### config.mk
export PLATFORM = ihp-sg13g2
export DESIGN_NAME = fpdiv_wb_queue
export DESIGN_NICKNAME = d
export VERILOG_FILES = /design/src/rtl/fp_wb_pkg.sv /design/src/rtl/fp_wb_fifo.sv /design/src/rtl/fpdiv_wb_queue.sv
export SDC_FILE = /design/constraint.sdc
export NUM_CORES = 1
export LEC_CHECK = 0
export BUFFER_PORTS_ARGS = -buffer_cell sg13g2_buf_4
export CAP_MARGIN = 20
export CORE_MARGIN = 24
export CORE_UTILIZATION = 25
export CTS_CLUSTER_DIAMETER = 40
export DETAILED_ROUTE_END_ITERATION = 8
export GPL_TIMING_DRIVEN = 0
export HOLD_SLACK_MARGIN = 0.02
export PLACE_DENSITY = 0.5
export SYNTH_ARGS = -nofsm -noshare
export SYNTH_HDL_FRONTEND = slang
export SYNTH_SLANG_ARGS = --single-unit
### constraint.sdc
create_clock -name CLK -period 2.3 [get_ports CLK]
set_input_delay 0 -clock CLK [delete_from_list [all_inputs] [get_ports CLK]]
set_output_delay 0 -clock CLK [all_outputs]
set_load 0.03 [all_outputs]
### src/rtl/fp_wb_pkg.sv
// fp_wb_pkg: shared types and constants for the FP divider writeback queue.
//   fp_wb_entry_t : one queued result (data, destination, size code, flags)
//   ST_*          : bit positions inside the sticky STAT register
package fp_wb_pkg;

    typedef struct packed {
        logic [127:0] data;
        logic [3:0]   dst;
        logic [2:0]   size;
        logic         nan;
        logic         inf;
        logic         sign;
        logic         zero;
    } fp_wb_entry_t;

    localparam int ST_ZERO = 0;
    localparam int ST_INF  = 1;
    localparam int ST_NAN  = 2;
    localparam int ST_OVF  = 3;
    localparam int ST_SPUR = 4;

endpackage

### src/rtl/fp_wb_fifo.sv
// fp_wb_fifo: synchronous FIFO of fp_wb_entry_t.
//   CLK, RST        : clock, asynchronous active-low reset
//   push, wr_entry  : write wr_entry at the tail (caller guarantees room)
//   pop             : advance the head (caller guarantees non-empty)
//   rd_entry        : head entry (undefined content when empty)
//   full, empty     : occupancy flags
//   count           : number of valid entries, 0..DEPTH
// Pointers carry one extra wrap bit so full and empty are distinguishable:
// full when the wrap bits differ and the index bits match.
module fp_wb_fifo
    import fp_wb_pkg::*;
#(
    parameter int DEPTH = 4,
    parameter int CW    = $clog2(DEPTH) + 1
) (
    input  logic          CLK,
    input  logic          RST,
    input  logic          push,
    input  logic          pop,
    input  fp_wb_entry_t  wr_entry,
    output fp_wb_entry_t  rd_entry,
    output logic          full,
    output logic          empty,
    output logic [CW-1:0] count
);

    localparam int AW = CW - 1;

    fp_wb_entry_t  mem [DEPTH];
    logic [CW-1:0] wr_ptr;
    logic [CW-1:0] rd_ptr;

    assign full     = (wr_ptr[CW-1] != rd_ptr[CW-1]) &&
                      (wr_ptr[AW-1:0] == rd_ptr[AW-1:0]);
    assign empty    = (wr_ptr == rd_ptr);
    assign count    = wr_ptr - rd_ptr;
    assign rd_entry = mem[rd_ptr[AW-1:0]];

    always_ff @(posedge CLK or negedge RST) begin
        if (!RST) begin
            wr_ptr <= '0;
            rd_ptr <= '0;
        end else begin
            if (push) wr_ptr <= wr_ptr + 1'b1;
            if (pop)  rd_ptr <= rd_ptr + 1'b1;
        end
    end

    // Storage needs no reset; reads are qualified by empty upstream.
    // A push into a full FIFO together with a pop writes the slot the head
    // is vacating, which is safe because the write lands after the edge.
    always_ff @(posedge CLK) begin
        if (push) mem[wr_ptr[AW-1:0]] <= wr_entry;
    end

endmodule

### src/rtl/fpdiv_wb_queue.sv
// fpdiv_wb_queue: writeback queue behind the 128-bit FP divide/sqrt unit.
//   CLK, RST                 : clock, asynchronous active-low reset
//   ISSUE                    : an op was accepted by the divider this cycle
//   RDY, R, DSTo, SR, flags  : single-cycle result pulse from the divider
//   CANISSUE                 : issue permitted next cycle
//   WREQ/WDATA/WDST/WSIZE/WFLAGS, WACK : register-file write port
//   CNT                      : queue occupancy
//   STAT, STATCLR            : sticky {SPUR, OVF, NaN, Inf, Zero}, clear
// Handshake: WREQ is the valid of the head entry and WACK its ready; an
// entry transfers (pops) exactly on a cycle where WREQ & WACK are both 1 at
// the rising edge. WACK without WREQ has no effect, and WREQ plus the head
// fields stay stable until the transfer happens.
module fpdiv_wb_queue
    import fp_wb_pkg::*;
#(
    parameter  int DEPTH = 4,
    localparam int CW    = $clog2(DEPTH) + 1
) (
    input  logic          CLK,
    input  logic          RST,
    input  logic          ISSUE,
    input  logic          RDY,
    input  logic [127:0]  R,
    input  logic [3:0]    DSTo,
    input  logic [2:0]    SR,
    input  logic          Zero,
    input  logic          Sign,
    input  logic          Inf,
    input  logic          NaN,
    output logic          CANISSUE,
    output logic          WREQ,
    output logic [127:0]  WDATA,
    output logic [3:0]    WDST,
    output logic [2:0]    WSIZE,
    output logic [3:0]    WFLAGS,
    input  logic          WACK,
    output logic [CW-1:0] CNT,
    output logic [4:0]    STAT,
    input  logic          STATCLR
);

    localparam logic [CW-1:0] DEPTH_C  = CW'(DEPTH);
    localparam logic [CW:0]   DEPTH_CW = (CW + 1)'(DEPTH);

    fp_wb_entry_t  wr_entry;
    fp_wb_entry_t  rd_entry;
    fp_wb_entry_t  head;
    logic          full;
    logic          empty;
    logic          pop_acc;
    logic          push_acc;
    logic [CW-1:0] infl;
    logic [CW:0]   committed;
    logic [4:0]    stat_q;
    logic [4:0]    stat_set;

    assign wr_entry = '{data: R, dst: DSTo, size: SR,
                        nan: NaN, inf: Inf, sign: Sign, zero: Zero};

    assign pop_acc  = WACK & ~empty;
    // A full queue still takes a result if the head leaves in the same cycle.
    assign push_acc = RDY & (~full | pop_acc);

    fp_wb_fifo #(.DEPTH(DEPTH), .CW(CW)) u_fifo (
        .CLK      (CLK),
        .RST      (RST),
        .push     (push_acc),
        .pop      (pop_acc),
        .wr_entry (wr_entry),
        .rd_entry (rd_entry),
        .full     (full),
        .empty    (empty),
        .count    (CNT)
    );

    // Every queued or in-flight result owns a slot, so the divider can
    // never return more results than the queue can hold.
    assign committed = {1'b0, CNT} + {1'b0, infl};
    assign CANISSUE  = (committed < DEPTH_CW);

    always_ff @(posedge CLK or negedge RST) begin
        if (!RST) begin
            infl <= '0;
        end else if (ISSUE && !RDY) begin
            if (infl != DEPTH_C) infl <= infl + 1'b1;
        end else if (RDY && !ISSUE) begin
            if (infl != '0) infl <= infl - 1'b1;
        end
    end

    always_comb begin
        stat_set = '0;
        if (push_acc) begin
            stat_set[ST_NAN]  = NaN;
            stat_set[ST_INF]  = Inf;
            stat_set[ST_ZERO] = Zero;
        end
        if (RDY && !push_acc)   stat_set[ST_OVF]  = 1'b1;
        if (ISSUE && !CANISSUE) stat_set[ST_OVF]  = 1'b1;
        if (RDY && infl == '0)  stat_set[ST_SPUR] = 1'b1;
    end

    // Set events take priority over a same-cycle clear.
    always_ff @(posedge CLK or negedge RST) begin
        if (!RST) stat_q <= '0;
        else      stat_q <= (STATCLR ? 5'b0 : stat_q) | stat_set;
    end

    assign STAT   = stat_q;
    assign head   = empty ? '0 : rd_entry;
    assign WREQ   = ~empty;
    assign WDATA  = head.data;
    assign WDST   = head.dst;
    assign WSIZE  = head.size;
    assign WFLAGS = {head.nan, head.inf, head.sign, head.zero};

endmodule

### ihp-sg13g2_excerpts/config.mk
# Some lines of ihp-sg13g2/config.mk
# A value set with ?= is a default, which the design's own settings replace.
export DONT_USE_CELLS += \
sg13g2_lgcp_1 \
sg13g2_sighold \
sg13g2_slgcp_1 \
sg13g2_dfrbp_2
export CORE_MARGIN ?= 17.5
export PLACE_DENSITY ?= 0.65
export MIN_ROUTING_LAYER    ?= Metal2
export MAX_ROUTING_LAYER    ?= Metal5
### ihp-sg13g2_excerpts/tech.lef
# Some lines of ihp-sg13g2/lef/sg13g2_tech.lef
LAYER Metal2
  TYPE ROUTING ;
  DIRECTION VERTICAL ;
  PITCH 0.48 ;
  WIDTH 0.20 ;
END Metal2
LAYER Metal3
  TYPE ROUTING ;
  DIRECTION HORIZONTAL ;
  PITCH 0.42 ;
  WIDTH 0.20 ;
END Metal3
LAYER Metal4
  TYPE ROUTING ;
  DIRECTION VERTICAL ;
  PITCH 0.48 ;
  WIDTH 0.20 ;
END Metal4
LAYER Metal5
  TYPE ROUTING ;
  DIRECTION HORIZONTAL ;
  PITCH 0.42 ;
  WIDTH 0.20 ;
END Metal5
# Some lines of ihp-sg13g2/lef/sg13g2_stdcell.lef
SITE CoreSite
  CLASS CORE ;
  SIZE 0.48 BY 3.78 ;
END CoreSite
### ihp-sg13g2_excerpts/setRC.tcl
# Some lines of ihp-sg13g2/setRC.tcl
# Resistance in kohm and capacitance in pF, per um of wire. Final timing uses extracted values instead.
set_layer_rc -layer Metal2 -resistance 2.53519E-03 -capacitance 1.69121E-04
set_layer_rc -layer Metal3 -resistance 1.54329E-03 -capacitance 1.82832E-04
set_layer_rc -layer Metal4 -resistance 6.31424E-04 -capacitance 1.66454E-04
set_layer_rc -layer Metal5 -resistance 6.84051E-04 -capacitance 8.57431E-05
set_wire_rc -signal -resistance 2.07259E-03 -capacitance 1.73072E-04
set_wire_rc -clock -resistance 2.48603E-03 -capacitance 1.44812E-04
### ihp-sg13g2_excerpts/cells.lib
/* Excerpt of the cell library that the flow read, with its values unchanged. Cells: for some kinds
   of gate, the type with the most instances after synthesis of run 1. Some cells of the worst setup
   path after layout of run 1 are included. Delay tables are given for some arcs of that path, cut
   to the rows and columns near its slews and loads. Other cells, attributes and tables are omitted.
   */
/* ihp-sg13g2/lib/sg13g2_stdcell_typ_1p20V_25C.lib */
library (sg13g2_stdcell_typ_1p20V_25C) {
  delay_model : table_lookup;
  capacitive_load_unit (1,pf);
  leakage_power_unit : "1pW";
  time_unit : "1ns";
  voltage_unit : "1V";
  nom_temperature : 25;
  nom_voltage : 1.2;
  operating_conditions (sg13g2_stdcell_typ_1p20V_25C) {
    process : 1;
    temperature : 25;
    voltage : 1.2;
  }
  lu_table_template (TIMING_DELAY_7x7ds1) {
    variable_1 : input_net_transition;
    variable_2 : total_output_net_capacitance;
  }
  cell (sg13g2_and2_1) {
    area : 9.072;
    cell_leakage_power : 137.61;
    pin (X) {
      direction : "output";
      function : "(A*B)";
      max_capacitance : 0.3;
    }
    pin (A) {
      direction : "input";
      capacitance : 0.00254256;
    }
    pin (B) {
      direction : "input";
      capacitance : 0.00253612;
    }
  }
  cell (sg13g2_buf_1) {
    area : 7.2576;
    pin (X) {
      direction : "output";
      function : "A";
      max_capacitance : 0.3;
      timing () {
        related_pin : "A";
        timing_sense : positive_unate;
        timing_type : combinational;
        cell_fall (TIMING_DELAY_7x7ds1) {
          index_1 ("0.0186, 0.0966, 0.174");
          index_2 ("0.001, 0.0234");
          values ( \
            "0.0526983, 0.107891", \
            "0.0854813, 0.142136", \
            "0.105421, 0.163464" \
          );
        }
      }
    }
    pin (A) {
      direction : "input";
      capacitance : 0.00226339;
    }
  }
  cell (sg13g2_dfrbpq_1) {
    area : 48.9888;
    cell_leakage_power : 510.516;
    pin (Q) {
      direction : "output";
      function : "IQ";
      max_capacitance : 0.3;
      timing () {
        related_pin : "CLK";
        timing_sense : non_unate;
        timing_type : rising_edge;
        cell_rise (TIMING_DELAY_7x7ds1) {
          index_1 ("0.0186, 0.0966, 0.174");
          index_2 ("0.001, 0.0234");
          values ( \
            "0.156312, 0.221556", \
            "0.193883, 0.259702", \
            "0.219552, 0.28525" \
          );
        }
      }
    }
    pin (CLK) {
      direction : "input";
      capacitance : 0.00276968;
    }
    pin (D) {
      direction : "input";
      capacitance : 0.00141962;
    }
    pin (RESET_B) {
      direction : "input";
      capacitance : 0.00508666;
    }
    ff (IQ,IQN) {
      clear : "RESET_B'";
      clocked_on : "CLK";
      next_state : "D";
    }
  }
  cell (sg13g2_mux2_1) {
    area : 18.144;
    cell_leakage_power : 246.339;
    pin (X) {
      direction : "output";
      function : "(!S*A0)+(S*A1)";
      max_capacitance : 0.3;
    }
    pin (A0) {
      direction : "input";
      capacitance : 0.00278055;
    }
    pin (A1) {
      direction : "input";
      capacitance : 0.00288461;
    }
    pin (S) {
      direction : "input";
      capacitance : 0.00505031;
    }
  }
  cell (sg13g2_nand2_2) {
    area : 10.8864;
    pin (Y) {
      direction : "output";
      function : "!(A*B)";
      max_capacitance : 0.6;
      timing () {
        related_pin : "B";
        timing_sense : negative_unate;
        timing_type : combinational;
        cell_rise (TIMING_DELAY_7x7ds1) {
          index_1 ("0.0966, 0.174, 0.3294");
          index_2 ("0.001, 0.0468");
          values ( \
            "0.0487727, 0.133504", \
            "0.0611994, 0.168046", \
            "0.0776601, 0.22231" \
          );
        }
      }
    }
    pin (A) {
      direction : "input";
      capacitance : 0.00559162;
    }
    pin (B) {
      direction : "input";
      capacitance : 0.00571313;
    }
  }
  cell (sg13g2_xor2_1) {
    area : 14.5152;
    pin (X) {
      direction : "output";
      function : "(A^B)";
      max_capacitance : 0.3;
      timing () {
        related_pin : "A";
        timing_sense : non_unate;
        timing_type : combinational;
        cell_fall (TIMING_DELAY_7x7ds1) {
          index_1 ("0.0186, 0.0966, 0.174");
          index_2 ("0.001, 0.0234, 0.039");
          values ( \
            "0.0442517, 0.138955, 0.203047", \
            "0.0733045, 0.176361, 0.240873", \
            "0.0923282, 0.208669, 0.275815" \
          );
        }
      }
    }
    pin (A) {
      direction : "input";
      capacitance : 0.00574527;
    }
    pin (B) {
      direction : "input";
      capacitance : 0.00513561;
    }
  }
}
* Word-level counts from Yosys, hierarchy flattened
Memory sizes are Yosys's and may differ from the RTL's.
Index checks and enable logic that the tools add are counted.
** Storage, ports and cells
- Register bits :: 14
- Bits in latches :: 0
- Bits in writable memories :: 556
- ROM bits :: 0
- Bits of input ports :: 145
- Output and inout port bits :: 149
- Memories kept :: 1
** Memory list
- u_fifo.mem :: depth 4, bits a word 139, rd ports 1, clocked after Yosys merged registers in 0, wr ports 1, RTL line fp_wb_fifo.sv:29 : fp_wb_entry_t mem [DEPTH];
** Operators by class
- $add $sub $neg :: 6
- Multipliers :: 0
- Div/mod/pow operators :: 0
- Magnitude comparators :: 1
- Equality and inequality tests :: 5
- Shifts and indexed selects :: 0
- Muxes and demuxes :: 12
- Bitwise operators :: 6
- Reduce and logical (&&, ||, !) cells :: 15
** Operators by type and width (number)
- $mux 139 :: 1
- $mux 3 :: 5
- $add 3x1->3 const B :: 3
- $logic_and 1x1->1 :: 6
- $mux 1 :: 5
- $mux 5 :: 1
- $or 5x5->5 :: 1
- $add 3x3->4 :: 1
- $logic_not 1->1 :: 4
- $lt 4x3->1 const B :: 1
- $reduce_bool 2->1 :: 2
- $eq 3x3->1 :: 1
- $logic_not 3->1 :: 1
- $ne 3x3->1 const B :: 1
- $reduce_and 3->1 :: 1
- $reduce_bool 3->1 :: 1
- $sub 3x1->3 const B :: 1
- $sub 3x3->3 :: 1
- $and 1x1->1 :: 2
- $eq 2x2->1 :: 1
- $ne 2x1->1 const B :: 1
- $not 1->1 :: 2
- $ne 1x1->1 :: 1
- $or 1x1->1 :: 1

* Logic depth before layout (Yosys ltp)
Gate-level depths: netlist of run 1.
- Word-level depth :: 10
- Mapped depth :: 9
- Gate-level depth less buffers :: 5

* By module
From an unflattened synthesis of run 1, not the netlist that was laid out.
** Unflattened totals
- Cells, all modules :: 1592
- Area total of the unflattened synthesis :: 47747.6 µm²
** By module, submodules not included
- fp_wb_fifo :: instances 1, cells an instance 1386, area an instance 45557.8 µm², sequential area each 27531.7 µm²
- fpdiv_wb_queue :: instances 1, cells an instance 206, area an instance 2189.9 µm², sequential area each 391.9 µm²

* Worst setup path after synthesis of run 1
No wires, ideal clock.
- Path kind :: register to register
- Start point :: register u_fifo.rd_ptr[2]
- End point :: memory u_fifo.mem[0][10] in the netlist's numbering
- Arrival :: 1.084 ns
- Setup slack :: 1.094 ns
- Cell stages (with the launch flop) :: 10
- Period minus slack after synthesis :: 1.206 ns
- Path through :: dfrbpq_1 > xnor2_1 > buf_8 > nor3_2 > nor2b_2 > nor4_2 > buf_8 > buf_16 > buf_16 > mux2_1
** On the way
- Word-level cells in the longest chain between the ends :: 7
- Elaborated cells between the ends (all ways) :: 10
** Ends and longest elaborated chain
- start: declaration :: RTL line fp_wb_fifo.sv:31 : logic [CW-1:0] rd_ptr;
- start signal: assignment :: RTL line fp_wb_fifo.sv:45 : if (pop) rd_ptr <= rd_ptr + 1'b1;
- $eq 3x3->1 or $ne 1x1->1 (tied branches) :: RTL line fp_wb_fifo.sv:35, fp_wb_fifo.sv:33
- $not 1->1 or $logic_and 1x1->1 (tied branches) :: RTL line fpdiv_wb_queue.sv:60, fp_wb_fifo.sv:33
- $and 1x1->1 or $not 1->1 (tied branches) :: RTL line fpdiv_wb_queue.sv:60, fpdiv_wb_queue.sv:62
- $or 1x1->1 (*) :: RTL line fpdiv_wb_queue.sv:62 : assign push_acc = RDY & (~full | pop_acc);
- $and 1x1->1 (*) :: RTL line fpdiv_wb_queue.sv:62
- $mux 1 (*) :: RTL line fp_wb_fifo.sv:53 : if (push) mem[wr_ptr[AW-1:0]] <= wr_entry;
- $mux 1 (implied by the code) (*) :: RTL line fp_wb_fifo.sv:53
- end: declaration :: RTL line fp_wb_fifo.sv:29
Every way passes the cells marked *; elsewhere a longest branch is shown, timed or not.

* Worst setup path in the final report of run 1
- Start point :: register u_fifo.wr_ptr[0]
- End point :: register u_fifo.wr_ptr[1]
** On the way
- Word-level cells in the longest chain between the ends :: 5
- Elaborated cells between the ends (all ways) :: 9
** Ends and longest elaborated chain
- start: declaration :: RTL line fp_wb_fifo.sv:30 : logic [CW-1:0] wr_ptr;
- start signal: assignment :: RTL line fp_wb_fifo.sv:44 : if (push) wr_ptr <= wr_ptr + 1'b1;
- $eq 3x3->1 or $eq 2x2->1 (tied branches) :: RTL line fp_wb_fifo.sv:35, fp_wb_fifo.sv:34
- $not 1->1 or $logic_and 1x1->1 (tied branches) :: RTL line fpdiv_wb_queue.sv:60, fp_wb_fifo.sv:33
- $and 1x1->1 or $not 1->1 (tied branches) :: RTL line fpdiv_wb_queue.sv:60, fpdiv_wb_queue.sv:62
- $or 1x1->1 :: RTL line fpdiv_wb_queue.sv:62
- $and 1x1->1 :: RTL line fpdiv_wb_queue.sv:62
Parallel ways exist; a longest one is shown, timed or not.
A chain may end at the register's enable or synchronous reset.

* The excerpt's cells in the synthesized netlist of run 1
** Instances and area
- dfrbpq_1 :: number 570, area of all instances 27923.6 µm²
- mux2_1 :: number 556, area of all instances 10088.1 µm²
- and2_1 :: number 140, area of all instances 1270.1 µm²
- buf_1 :: number 21, area of all instances 152.4 µm²
- xor2_1 :: number 6, area of all instances 87.1 µm²
- nand2_2 :: number 2, area of all instances 21.8 µm²
- other types (27) :: number 321, area of all instances 8525.7 µm²
- total :: number 1616, area of all instances 48068.7 µm²

* Worst setup path after layout of run 1, arc by arc
Extracted parasitics: loads include the wires, and delays are computed at the effective capacitance, not at the whole load.
** Start of the path
- Path kind :: register to register
- Clock arrival at the launching flip-flop :: 0.4044 ns
** Arc by arc
- dfrbpq_1 :: timing arc CLK -> Q, transitions rise -> rise, wire delay to the input 0.0000 ns, input transition 0.0191 ns, fanout 1, load capacitance 0.0048 pF, cell delay 0.1676 ns
- buf_4 :: timing arc A -> X, transitions rise -> rise, wire delay to the input 0.0000 ns, input transition 0.0307 ns, fanout 3, load capacitance 0.0177 pF, cell delay 0.0910 ns
- buf_4 :: timing arc A -> X, transitions rise -> rise, wire delay to the input 0.0002 ns, input transition 0.0345 ns, fanout 8, load capacitance 0.0356 pF, cell delay 0.1074 ns
- xor2_1 :: timing arc A -> X, transitions rise -> fall, wire delay to the input 0.0008 ns, input transition 0.0508 ns, fanout 2, load capacitance 0.0062 pF, cell delay 0.0792 ns
- buf_1 :: timing arc A -> X, transitions fall -> fall, wire delay to the input 0.0000 ns, input transition 0.0603 ns, fanout 1, load capacitance 0.0040 pF, cell delay 0.0777 ns
- buf_1 :: timing arc A -> X, transitions fall -> fall, wire delay to the input 0.0000 ns, input transition 0.0237 ns, fanout 1, load capacitance 0.0039 pF, cell delay 0.0621 ns
- buf_1 :: timing arc A -> X, transitions fall -> fall, wire delay to the input 0.0000 ns, input transition 0.0223 ns, fanout 1, load capacitance 0.0079 pF, cell delay 0.0712 ns
- buf_1 :: timing arc A -> X, transitions fall -> fall, wire delay to the input 0.0001 ns, input transition 0.0335 ns, fanout 1, load capacitance 0.0031 pF, cell delay 0.0642 ns
- buf_1 :: timing arc A -> X, transitions fall -> fall, wire delay to the input 0.0000 ns, input transition 0.0204 ns, fanout 1, load capacitance 0.0080 pF, cell delay 0.0708 ns
- buf_1 :: timing arc A -> X, transitions fall -> fall, wire delay to the input 0.0001 ns, input transition 0.0338 ns, fanout 1, load capacitance 0.0057 pF, cell delay 0.0706 ns
- buf_1 :: timing arc A -> X, transitions fall -> fall, wire delay to the input 0.0000 ns, input transition 0.0274 ns, fanout 1, load capacitance 0.0068 pF, cell delay 0.0706 ns
- buf_1 :: timing arc A -> X, transitions fall -> fall, wire delay to the input 0.0001 ns, input transition 0.0303 ns, fanout 1, load capacitance 0.0033 pF, cell delay 0.0633 ns
- buf_1 :: timing arc A -> X, transitions fall -> fall, wire delay to the input 0.0000 ns, input transition 0.0208 ns, fanout 1, load capacitance 0.0034 pF, cell delay 0.0596 ns
- buf_1 :: timing arc A -> X, transitions fall -> fall, wire delay to the input 0.0000 ns, input transition 0.0208 ns, fanout 1, load capacitance 0.0049 pF, cell delay 0.0633 ns
- buf_1 :: timing arc A -> X, transitions fall -> fall, wire delay to the input 0.0000 ns, input transition 0.0249 ns, fanout 1, load capacitance 0.0027 pF, cell delay 0.0596 ns
- buf_1 :: timing arc A -> X, transitions fall -> fall, wire delay to the input 0.0000 ns, input transition 0.0192 ns, fanout 1, load capacitance 0.0034 pF, cell delay 0.0590 ns
- buf_1 :: timing arc A -> X, transitions fall -> fall, wire delay to the input 0.0000 ns, input transition 0.0209 ns, fanout 1, load capacitance 0.0025 pF, cell delay 0.0574 ns
- buf_1 :: timing arc A -> X, transitions fall -> fall, wire delay to the input 0.0000 ns, input transition 0.0184 ns, fanout 1, load capacitance 0.0054 pF, cell delay 0.0636 ns
- buf_2 :: timing arc A -> X, transitions fall -> fall, wire delay to the input 0.0000 ns, input transition 0.0263 ns, fanout 2, load capacitance 0.0215 pF, cell delay 0.0921 ns
- nor4_2 :: timing arc B -> Y, transitions fall -> rise, wire delay to the input 0.0001 ns, input transition 0.0447 ns, fanout 2, load capacitance 0.0159 pF, cell delay 0.2040 ns
- nor2_2 :: timing arc B -> Y, transitions rise -> fall, wire delay to the input 0.0003 ns, input transition 0.1898 ns, fanout 5, load capacitance 0.0395 pF, cell delay 0.1467 ns
- nand2_2 :: timing arc B -> Y, transitions fall -> rise, wire delay to the input 0.0004 ns, input transition 0.1006 ns, fanout 1, load capacitance 0.0037 pF, cell delay 0.0544 ns
- a21o_1 :: timing arc A2 -> X, transitions rise -> rise, wire delay to the input 0.0000 ns, input transition 0.0369 ns, fanout 1, load capacitance 0.0019 pF, cell delay 0.0954 ns
** At the end point
- Arrival :: 2.3578 ns
- Data required time :: 2.5860 ns
- Setup slack :: 0.2281 ns

==> results_dict.tcl, run 1 <==
set metrics [dict create \
    status "finished, violations left" \
    violations "max-fanout violations" \
    fin_ws_ps 228 \
    pin_count 294 \
    synthCells 1616 \
    final_nets 3072 \
    r2r_cells 22 \
    clock_latency_ps 420 \
    synth_comb_area_leader "multiplexers" \
    cp_slowest_stage_delay_ps 200 \
    die_w_um 486 \
    yosysUniqueCellTypes 33 \
    max_freq_ghz 0.483 \
    wl_metal2_mm 61.4 \
    initial_utilization_pct 25.2 \
    cp.required_ps 2590 \
    ys_warn_count 1 \
    clock-sinks 570 \
    cap_violations 0 \
    post-route-drc-count 0 \
    path_cells "buf_4 > buf_4 > xor2_1 > buf_1 > buf_1 > buf_1 > buf_1 > buf_1 > buf_1 > buf_1 > buf_1 > buf_1 > buf_1 > buf_1 > buf_1 > buf_1 > buf_1 > buf_2 > nor4_2 > nor2_2 > nand2_2 > a21o_1" \
    wl_metal3_mm 49.0 \
    crit_top_cell "buf_1" \
    dieArea_um2 237000 \
    min_from "SR[1]" \
    crit_start "u_fifo.wr_ptr[0]" \
    max_slew_margin_pct 81.4 \
    drt_iter0_drc 451 \
    vias 16265 \
    cts_buffer_depth 4 \
    slew_viol_final 0 \
    grt_setup_unrepaired "false" \
    hold_depth 3 \
    rows 115 \
    dp_slack_ps -364 \
    grt_pass1_vias 19040 \
    clk_root_buffer_cell "buf_16" \
    post_drt_via_cell_ratio 5.37 \
    cp-start-kind "flip-flop" \
    min_period_over_period_pct 90.1 \
    finalSetupViolations 0 \
    setup_tns_ps 0 \
    syn_to_final_growth_pct 45.5 \
    die_y_um 486 \
    critical_path_class "flip-flop to flip-flop" \
    dp.cells 2565 \
    final_util_pct 36.7 \
    worstPathMaxFanout 8 \
    synth.avg_cell_area_um2 29.7 \
    port_buffers 287 \
    synth.area.mux_share_pct 32.0 \
    synth-seq-cells 570 \
    synth_ff_type "dfrbpq_1" \
    netlist_area_um2 48100 \
    worst_slew_pin_slew_ps 467 \
    synth_compound_area_share_pct 0.619 \
    grt.total_usage_pct 6.11 \
    fill_cells 11380 \
    core-area_um2 191000 \
    routed-wl-metal4_um 633 \
    cts_tree "done" \
    finalCriticalPeriod_ps 2070 \
    drv_fanout 1 \
    wire_per_inst_um 36.7 \
    htreeDepth 5 \
    synthXorXnorAreaFrac_pct 0.332 \
    grt_pass1_wl_mm 162 \
    ant_nets 0 \
    place.gp.congestion 0.516 \
    yosys.area_share.simple_pct 3.39 \
    wirelength_mm 111 \
    finalNonFillerCells 3029 \
    hold_path_class "input port to flip-flop" \
    critPathCaptureType "flip-flop" \
    dr.pass1.iters 4 \
    gr-total-overflow 0 \
    slowest_stage "nor4_2" \
    n_tap_cell 0 \
    drive_above_1_share_pct 23.0 \
    cts.reportedPaths.clkPinSlew_ps 20 \
    regToRegStartpoint "u_fifo.wr_ptr[0]" \
    antenna_found_initial 3 \
    cts_buffers 191 \
    hold_viol 0 \
    dp_hpwl_mm 83.4 \
    ys_seq_area_share_pct 58.1 \
    worstPathArrival_ps 2360 \
    finClkSkew_ps 12.3 \
    grt_max_degree 17 \
]
-- layout by cell type, fill, tap and decap left out, types with 43 or more instances in the layout --
cell           instances
dlygate4sd3_1        144
mux2_1               556
buf_4                304
buf_8                 68
buf_16               227
buf_1                130
dfrbpq_1             570
mux4_1               139
and2_1               135
buf_2                 43
tiehi                556
-- per-layer routing --
| layer | vias up | part of all wire [%] | global-route usage [%] |
|---|---|---|---|
| Metal1 | 8768 | - | - |
| Metal2 | 7378 | 55 | 14.9 |
| Metal3 | 107 | 44 | 9.96 |
| Metal4 | 12 | 0.57 | 0.00701 |
| Metal5 | - | 0.078 | 0 |
-- layout make-up --
cell class	count	area, µm²	share of cell area, %
Antenna cell	1	5.44	0.00778
Clock inverter	69	474	0.677
Sequential cell	570	27900	39.9
Clock buffer	225	9790	14.0
Tie cell	556	4040	5.77
Inverter	9	49.0	0.0700
Buffer	128	2620	3.74
Multi-Input combinational cell	908	17500	25.0
Timing Repair Buffer	563	7590	10.8
-- state kept, by name (all words and copies together) (netlist names) --
name / count
STAT: 5
infl: 3
u_fifo.mem: 556
u_fifo.rd_ptr: 3
u_fifo.wr_ptr: 3
-- critical path: cells and delay by family, from the launching register on --
| kind | cells | cell delay, ps |
|---|---|---|
| AOI/OAI and AO/OA | 1 | 100 |
| xor gates and xnor gates | 1 | 80 |
| buffers and inverters | 17 | 1190 |
| DFF | 1 | 170 |
| and+or+nand+nor | 3 | 400 |
-- through the flow --
| stage | area [µm²] | hold WS (ps) |
|---|---|---|
| CTS | 69900 | 49.4 |
| finish | 70000 | 170 |
| global placement | 56300 | 206 |
| detailed placement | 57000 | 207 |
| floorplan | 52100 | 97.0 |
| global route | 70000 | 56.5 |
-- synthesized netlist by cell type (2+ instances only) --
| library cell | instances | area [µm²] |
|---|---|---|
| mux4_1 | 139 | 5300 |
| nand2_2 | 2 | 21.8 |
| mux2_1 | 556 | 10100 |
| nand3_1 | 3 | 27.2 |
| a21oi_1 | 11 | 99.8 |
| buf_4 | 15 | 218 |
| nor3_1 | 3 | 27.2 |
| buf_1 | 21 | 152 |
| a22oi_1 | 5 | 54.2 |
| nor2_1 | 3 | 21.8 |
| buf_16 | 21 | 953 |
| xnor2_1 | 5 | 72.6 |
| nor4_2 | 2 | 43.5 |
| a21o_1 | 4 | 50.8 |
| buf_8 | 45 | 1060 |
| inv_1 | 9 | 49.0 |
| dfrbpq_1 | 570 | 27900 |
| buf_2 | 26 | 236 |
| nor3_2 | 2 | 32.7 |
| nor2_2 | 3 | 32.7 |
| nand3b_1 | 2 | 25.4 |
| a221oi_1 | 2 | 29.0 |
| xor2_1 | 6 | 87.1 |
| and2_1 | 140 | 1270 |
| nand2b_1 | 2 | 18.1 |
| nor2b_1 | 4 | 36.3 |
| o21ai_1 | 7 | 63.5 |
| nand2_1 | 3 | 21.8 |
-- logic make-up (layout without fill, tap and decap cells) --
| logic type | count (synthesis) | after routing |
|---|---|---|
| DFF | 570 | 570 |
| xor gates and xnor gates | 11 | 11 |
| and+or+nand+nor | 173 | 173 |
| buffers and inverters | 137 | 994 |
| muxes | 695 | 695 |
| AOI/OAI and AO/OA | 29 | 29 |
| other | 1 | 557 |
-- path summary, 6_finish.rpt --
kind | end | slack [ps]
setup / recovery | u_fifo.wr_ptr[1] | 230
hold / removal | u_fifo.mem[2][5] | 170
setup reg to reg | u_fifo.wr_ptr[1] | 230
hold reg to reg | u_fifo.rd_ptr[2] | 290
max in group asynchronous | u_fifo.rd_ptr[2] | 1570
min in group asynchronous | STAT[1] | 400
-- what timing repair did --
item,CTS,global route
setup buffers,29,3
setup endpoints to repair,116,72
resized for setup,22,14
hold endpoints to repair,574,0
pin swaps,3,4
hold buffers,144,0
Power of run 1 is left out: the tool's default activity adds up to more than one toggle a clock period on the data nets, which glitch-free logic cannot reach.
==> run 2, diff against run 1 <==
Settings changed: SETUP_SLACK_MARGIN from default to 0.4.
==> run 2 against run 1 <==
The run still ends with max-fanout violations unresolved; critical path depth is 3 higher; global-route usage about the same; via count rose by 1.4%; die area unchanged; clock skew about the same; critical endpoint unchanged.
==> results_dict.tcl, run 2 (synthesized netlist as in run 1, its figures left out) <==
set metrics [dict create \
    status "finished, violations left" \
    violations "max-fanout violations" \
    antenna_found_initial 3 \
    post-route-drc-count 0 \
    slew_viol_final 0 \
    r2r_end "u_fifo.wr_ptr[1]" \
    worstPathArrival_ps 2480 \
    dieArea_um2 237000 \
    n_tap_cell 0 \
    critPathCaptureType "flip-flop" \
    place.gp.congestion 0.516 \
    cts.reportedPaths.clkPinSlew_ps 20 \
    clk_root_buffer_cell "buf_16" \
    finalSetupViolations 0 \
    mostFrequentLayoutCell "dfrbpq_1" \
    rows 115 \
    use_metal4_pct 0.00701 \
    hold_depth 3 \
    stdcell_area_um2 74100 \
    cp_slowest_stage_delay_ps 180 \
    use_metal2_pct 15.1 \
    drive_above_1_share_pct 27.4 \
    drt_iter0_drc 542 \
    finalCriticalPeriod_ps 2190 \
    dp_hpwl_mm 83.4 \
    worst_slew_pin_slew_ps 343 \
    clock_latency_ps 410 \
    syn_to_final_growth_pct 54.2 \
    gr-total-overflow 0 \
    regToRegStartpoint "u_fifo.wr_ptr[0]" \
    die_w_um 486 \
    finClkSkew_ps 11.8 \
    dp.cells 2565 \
    hold_path_class "input port to flip-flop" \
    grt_use_metal3_pct 9.97 \
    max_freq_ghz 0.456 \
    cts_buffers 191 \
    fill_cells 11097 \
    ff2ff_setup_slack_ps 110 \
    cts_buffer_depth 4 \
    core-area_um2 191000 \
    grt.total_usage_pct 6.15 \
    cts_tree "done" \
    min_from "SR[1]" \
    crit_top_cell "buf_1" \
    grt_setup_unrepaired "true" \
    slowest_stage "dfrbpq_1" \
    max_slew_margin_pct 86.3 \
    grt_pass1_vias 19121 \
    critical_path_class "flip-flop to flip-flop" \
    grt_pass1_wl_mm 163 \
    htreeDepth 5 \
    drv_fanout 1 \
    hold_viol 0 \
    cp.required_ps 2580 \
    final_nets 3123 \
    whs_ps 173 \
    ant_nets 0 \
    cap_violations 0 \
    r2r_cells 25 \
    wirelength_mm 113 \
    wire_per_inst_um 36.6 \
    min_period_over_period_pct 95.4 \
    cpLargestDelayFamily "buffers and inverters" \
    pin_count 294 \
    port_buffers 287 \
    worstPathMaxFanout 5 \
    path_buf_inv 20 \
    finalNonFillerCells 3080 \
    grt_max_degree 17 \
    grt-busiest-layer "Metal2" \
    cp-start-kind "flip-flop" \
    vias 16497 \
    dpl_cell_area_um2 57000 \
    holdPathEnd "u_fifo.mem[2][5]" \
    post_drt_via_cell_ratio 5.36 \
    final_cell_mix "dfrbpq_1 (569), mux2_1 (556), tiehi (556)" \
    initial_utilization_pct 25.2 \
    dr.pass1.iters 4 \
    die_y_um 486 \
    clock-sinks 570 \
    largest_reg_flops 556 \
]
run 2: cell count changes in the layout (fill, tap and decap cells not counted), moves of 16 or more:
cell | previous run | this run
buf_8 | 68 | 226
buf_2 | 43 | 59
and2_1 | 135 | 77
buf_1 | 130 | 91
buf_16 | 227 | 282
and2_2 | 5 | 63
buf_4 | 304 | 165
run 2: worst max-delay path by stage:
| stage | cells past startpoint | to | start |
|---|---|---|---|
| global route | 22 | CNT[0] | u_fifo.rd_ptr[0] |
| detailed placement | 12 | WDATA[52] | u_fifo.wr_ptr[1] |
| CTS | 22 | CNT[0] | u_fifo.rd_ptr[0] |
| floorplan | 9 | u_fifo.mem[0][10] | u_fifo.rd_ptr[2] |
| finish | 25 | u_fifo.wr_ptr[1] | u_fifo.wr_ptr[0] |
| global placement | 6 | WDATA[51] | u_fifo.rd_ptr[0] |
run 2: area by class of cell:
type	instances	area, µm²	area share (%)
inverters	9	49.0	0.0661
clock inverters	69	474	0.639
flip-flops and latches	570	27900	37.7
multi-input cells	908	17600	23.7
clock buffers	225	9790	13.2
diodes	1	5.44	0.00734
plain buffers	128	3070	4.14
tie cells	556	4040	5.44
repair buffers	614	11200	15.1
run 2: worst register-to-register path, stage delays in order, from the launching register on:
cell	delay (ps)
dfrbpq_1	180
buf_8	80
buf_16	70
xor2_1	100
buf_1	80
buf_1	60
buf_1	70
buf_1	70
buf_2	70
buf_2	70
buf_2	70
buf_1	60
buf_1	60
buf_1	60
buf_1	60
buf_1	60
buf_1	70
buf_1	60
buf_1	70
buf_1	60
buf_2	70
buf_8	80
nor4_2	150
nor2_2	130
nand2_2	50
a21o_1	100
run 2: per-stage QoR:
stage	setup TNS (ps)	worst slack, ps	util [%]
after global routing	-33.1	-31.8	38.9
after detailed placement	-7070	-364	29.9
after CTS	0	163	37.3
after floorplan	0	1090	-
after global placement	0	751	29.5
final	0	105	38.9
run 2: what timing repair did:
item | 4_1_cts | 5_1_grt
hold endpoints to repair | 574 | 0
hold buffers | 144 | 0
gates resized for setup | 146 | 327
pin swaps | 11 | 13
setup endpoints to repair | 153 | 246
setup buffers | 50 | 26
run 2: layer usage:
| layer | vias to the layer above | wire length (µm) |
|---|---|---|
| Metal5 | - | 28 |
| Metal4 | 4 | 1290 |
| Metal3 | 112 | 49200 |
| Metal2 | 7505 | 62300 |
| Metal1 | 8876 | - |
Power of run 2 is left out for the same reason.
==> run 3, diff against run 2 <==
Settings changed: CTS_BUF_LIST from default to sg13g2_buf_2.
==> run 3 against run 2 <==
The run ends with max-fanout violations, negative setup slack unresolved; cell area fell by 6.0%; highest routed layer unchanged; global-route usage rose by 0.091 points; clock-buffer cell count fell by 20; clock skew is 38 ps higher; via count rose by 3.5%; critical path type is now flip-flop to output pin; first-iteration DRC count increased by 1.1%; utilization fell by 2.3 points; critical path depth fell by 3; non-clock buffer count is 166 higher; critical endpoint is now CNT[0]; maximum frequency down 14%; worst hold slack gained 59 ps.
==> results_dict.tcl, run 3 (synthesized netlist as in run 1, its figures left out) <==
set metrics [dict create \
    min_period_over_period_pct 111 \
    hold_viol 0 \
    finalSetupViolations 7 \
    wirelength_mm 114 \
    cts_buffer_depth 4 \
    n_tap_cell 0 \
    worstPathArrival_ps 2550 \
    top_layer "Metal5" \
    grt_max_degree 17 \
    whs_ps 232 \
    dieArea_um2 237000 \
    die_w_um 486 \
    wl_metal3_mm 49.9 \
    worst_slew_pin_slew_ps 372 \
    dp_slack_ps -364 \
    htreeDepth 5 \
    die_y_um 486 \
    cap_violations 0 \
    antenna_found_initial 4 \
    regToRegStartpoint "u_fifo.wr_ptr[0]" \
    grt_setup_unrepaired "true" \
    violations "max-fanout violations, negative setup slack" \
    cts.reportedPaths.clkPinSlew_ps 70 \
    clock_latency_ps 770 \
    post-route-drc-count 0 \
    routed-wl-metal4_um 788 \
    dp_hpwl_mm 83.4 \
    ant_nets 0 \
    max_slew_margin_pct 85.2 \
    max_freq_ghz 0.393 \
    final_cell_mix "dfrbpq_1 (568), mux2_1 (556), tiehi (556)" \
    core-area_um2 191000 \
    gr-total-overflow 0 \
    status "finished, violations left" \
    vias 17070 \
    initial_utilization_pct 25.2 \
    pin_count 294 \
    clk_root_buffer_cell "buf_2" \
    finClkSkew_ps 50.0 \
    critical_path_class "flip-flop to output pin" \
    r2r_cells 26 \
    wire_per_inst_um 35.2 \
    dr.pass1.iters 4 \
    final_nets 3289 \
    r2r_end "u_fifo.wr_ptr[1]" \
    cp.required_ps 2300 \
    wl_metal2_mm 63.6 \
    finalCriticalPeriod_ps 2550 \
    grt_pass1_wl_mm 166 \
    hold_path_class "input port to flip-flop" \
    grt_pass1_vias 19794 \
    drive_above_1_share_pct 26.3 \
    rows 115 \
    cts_buffers 191 \
    largest_reg_flops 556 \
    drt_iter0_drc 548 \
    mostFrequentLayoutCell "dfrbpq_1" \
    grt.total_usage_pct 6.24 \
    cts_tree "done" \
    worstPathMaxFanout 2 \
    fin_ws_ps -246 \
    place.gp.congestion 0.516 \
    hold_depth 7 \
    holdPathEnd "u_fifo.mem[1][138]" \
    post_drt_via_cell_ratio 5.26 \
    slew_viol_final 0 \
    clock-sinks 570 \
    setup_tns_ps -541 \
    critPathCaptureType "output pin" \
    min_from "RDY" \
    ff2ff_setup_slack_ps -70 \
    port_buffers 287 \
    drv_fanout 1 \
    cp-start-kind "flip-flop" \
    syn_to_final_growth_pct 45.0 \
]
==> run 3: cell type report <==
type / count / area (µm²)
diodes: 2 / 10.9
plain buffers: 128 / 3450
clock buffers: 205 / 1860
clock inverters: 89 / 691
fillers: 11555 / 121000
inverters: 9 / 49.0
multi-input cells: 908 / 17600
flip-flops and latches: 570 / 27900
tie cells: 556 / 4040
repair buffers: 780 / 14100
==> run 3: worst max path at each step <==
stage	start	to	slack [ps]	cells after the start
3_5_place_dp	u_fifo.wr_ptr[1]	WDATA[52]	-360	12
4_1_cts	u_fifo.rd_ptr[0]	CNT[0]	-130	22
3_3_place_gp	u_fifo.rd_ptr[0]	WDATA[51]	750	6
5_1_grt	u_fifo.rd_ptr[0]	CNT[0]	-590	22
2_1_floorplan	u_fifo.rd_ptr[2]	u_fifo.mem[0][10]	1090	9
6_report	u_fifo.rd_ptr[0]	CNT[0]	-250	22
==> run 3: metrics by stage <==
step / cell area (µm²) / utilization, % / cells
after CTS: 68400 / 35.9 / 3219
after detailed placement: 57000 / 29.9 / 2565
after global routing: 69700 / 36.6 / 3247
after floorplan: 52100 / - / 2171
final: 69700 / 36.6 / 3247
after global placement: 56300 / 29.5 / 2458
==> run 3: what timing repair did <==
item / CTS / global route
pin swaps: 30 / 43
resized for setup: 401 / 118
setup buffers: 71 / 24
hold buffers: 289 / 2
endpoints found under the setup margin: 159 / 286
endpoints found under the hold margin: 583 / 4
==> run 3: critical path: stages, from the launching register on <==
cell	delay [ps]
dfrbpq_2	200
buf_8	70
buf_16	60
xor2_1	110
buf_1	90
buf_1	70
buf_1	70
buf_1	70
buf_1	70
buf_1	80
buf_1	70
buf_1	70
buf_1	70
buf_1	60
buf_1	60
buf_1	60
buf_1	60
buf_1	60
buf_1	70
buf_1	70
buf_1	70
buf_2	100
buf_8	90
==> run 3: routing by layer <==
layer	GRT usage, %	up-vias
Metal4	0.00701	6
Metal2	15.3	7815
Metal3	10.1	117
Metal1	-	9132
Metal5	0	-
Power of run 3 is left out for the same reason.
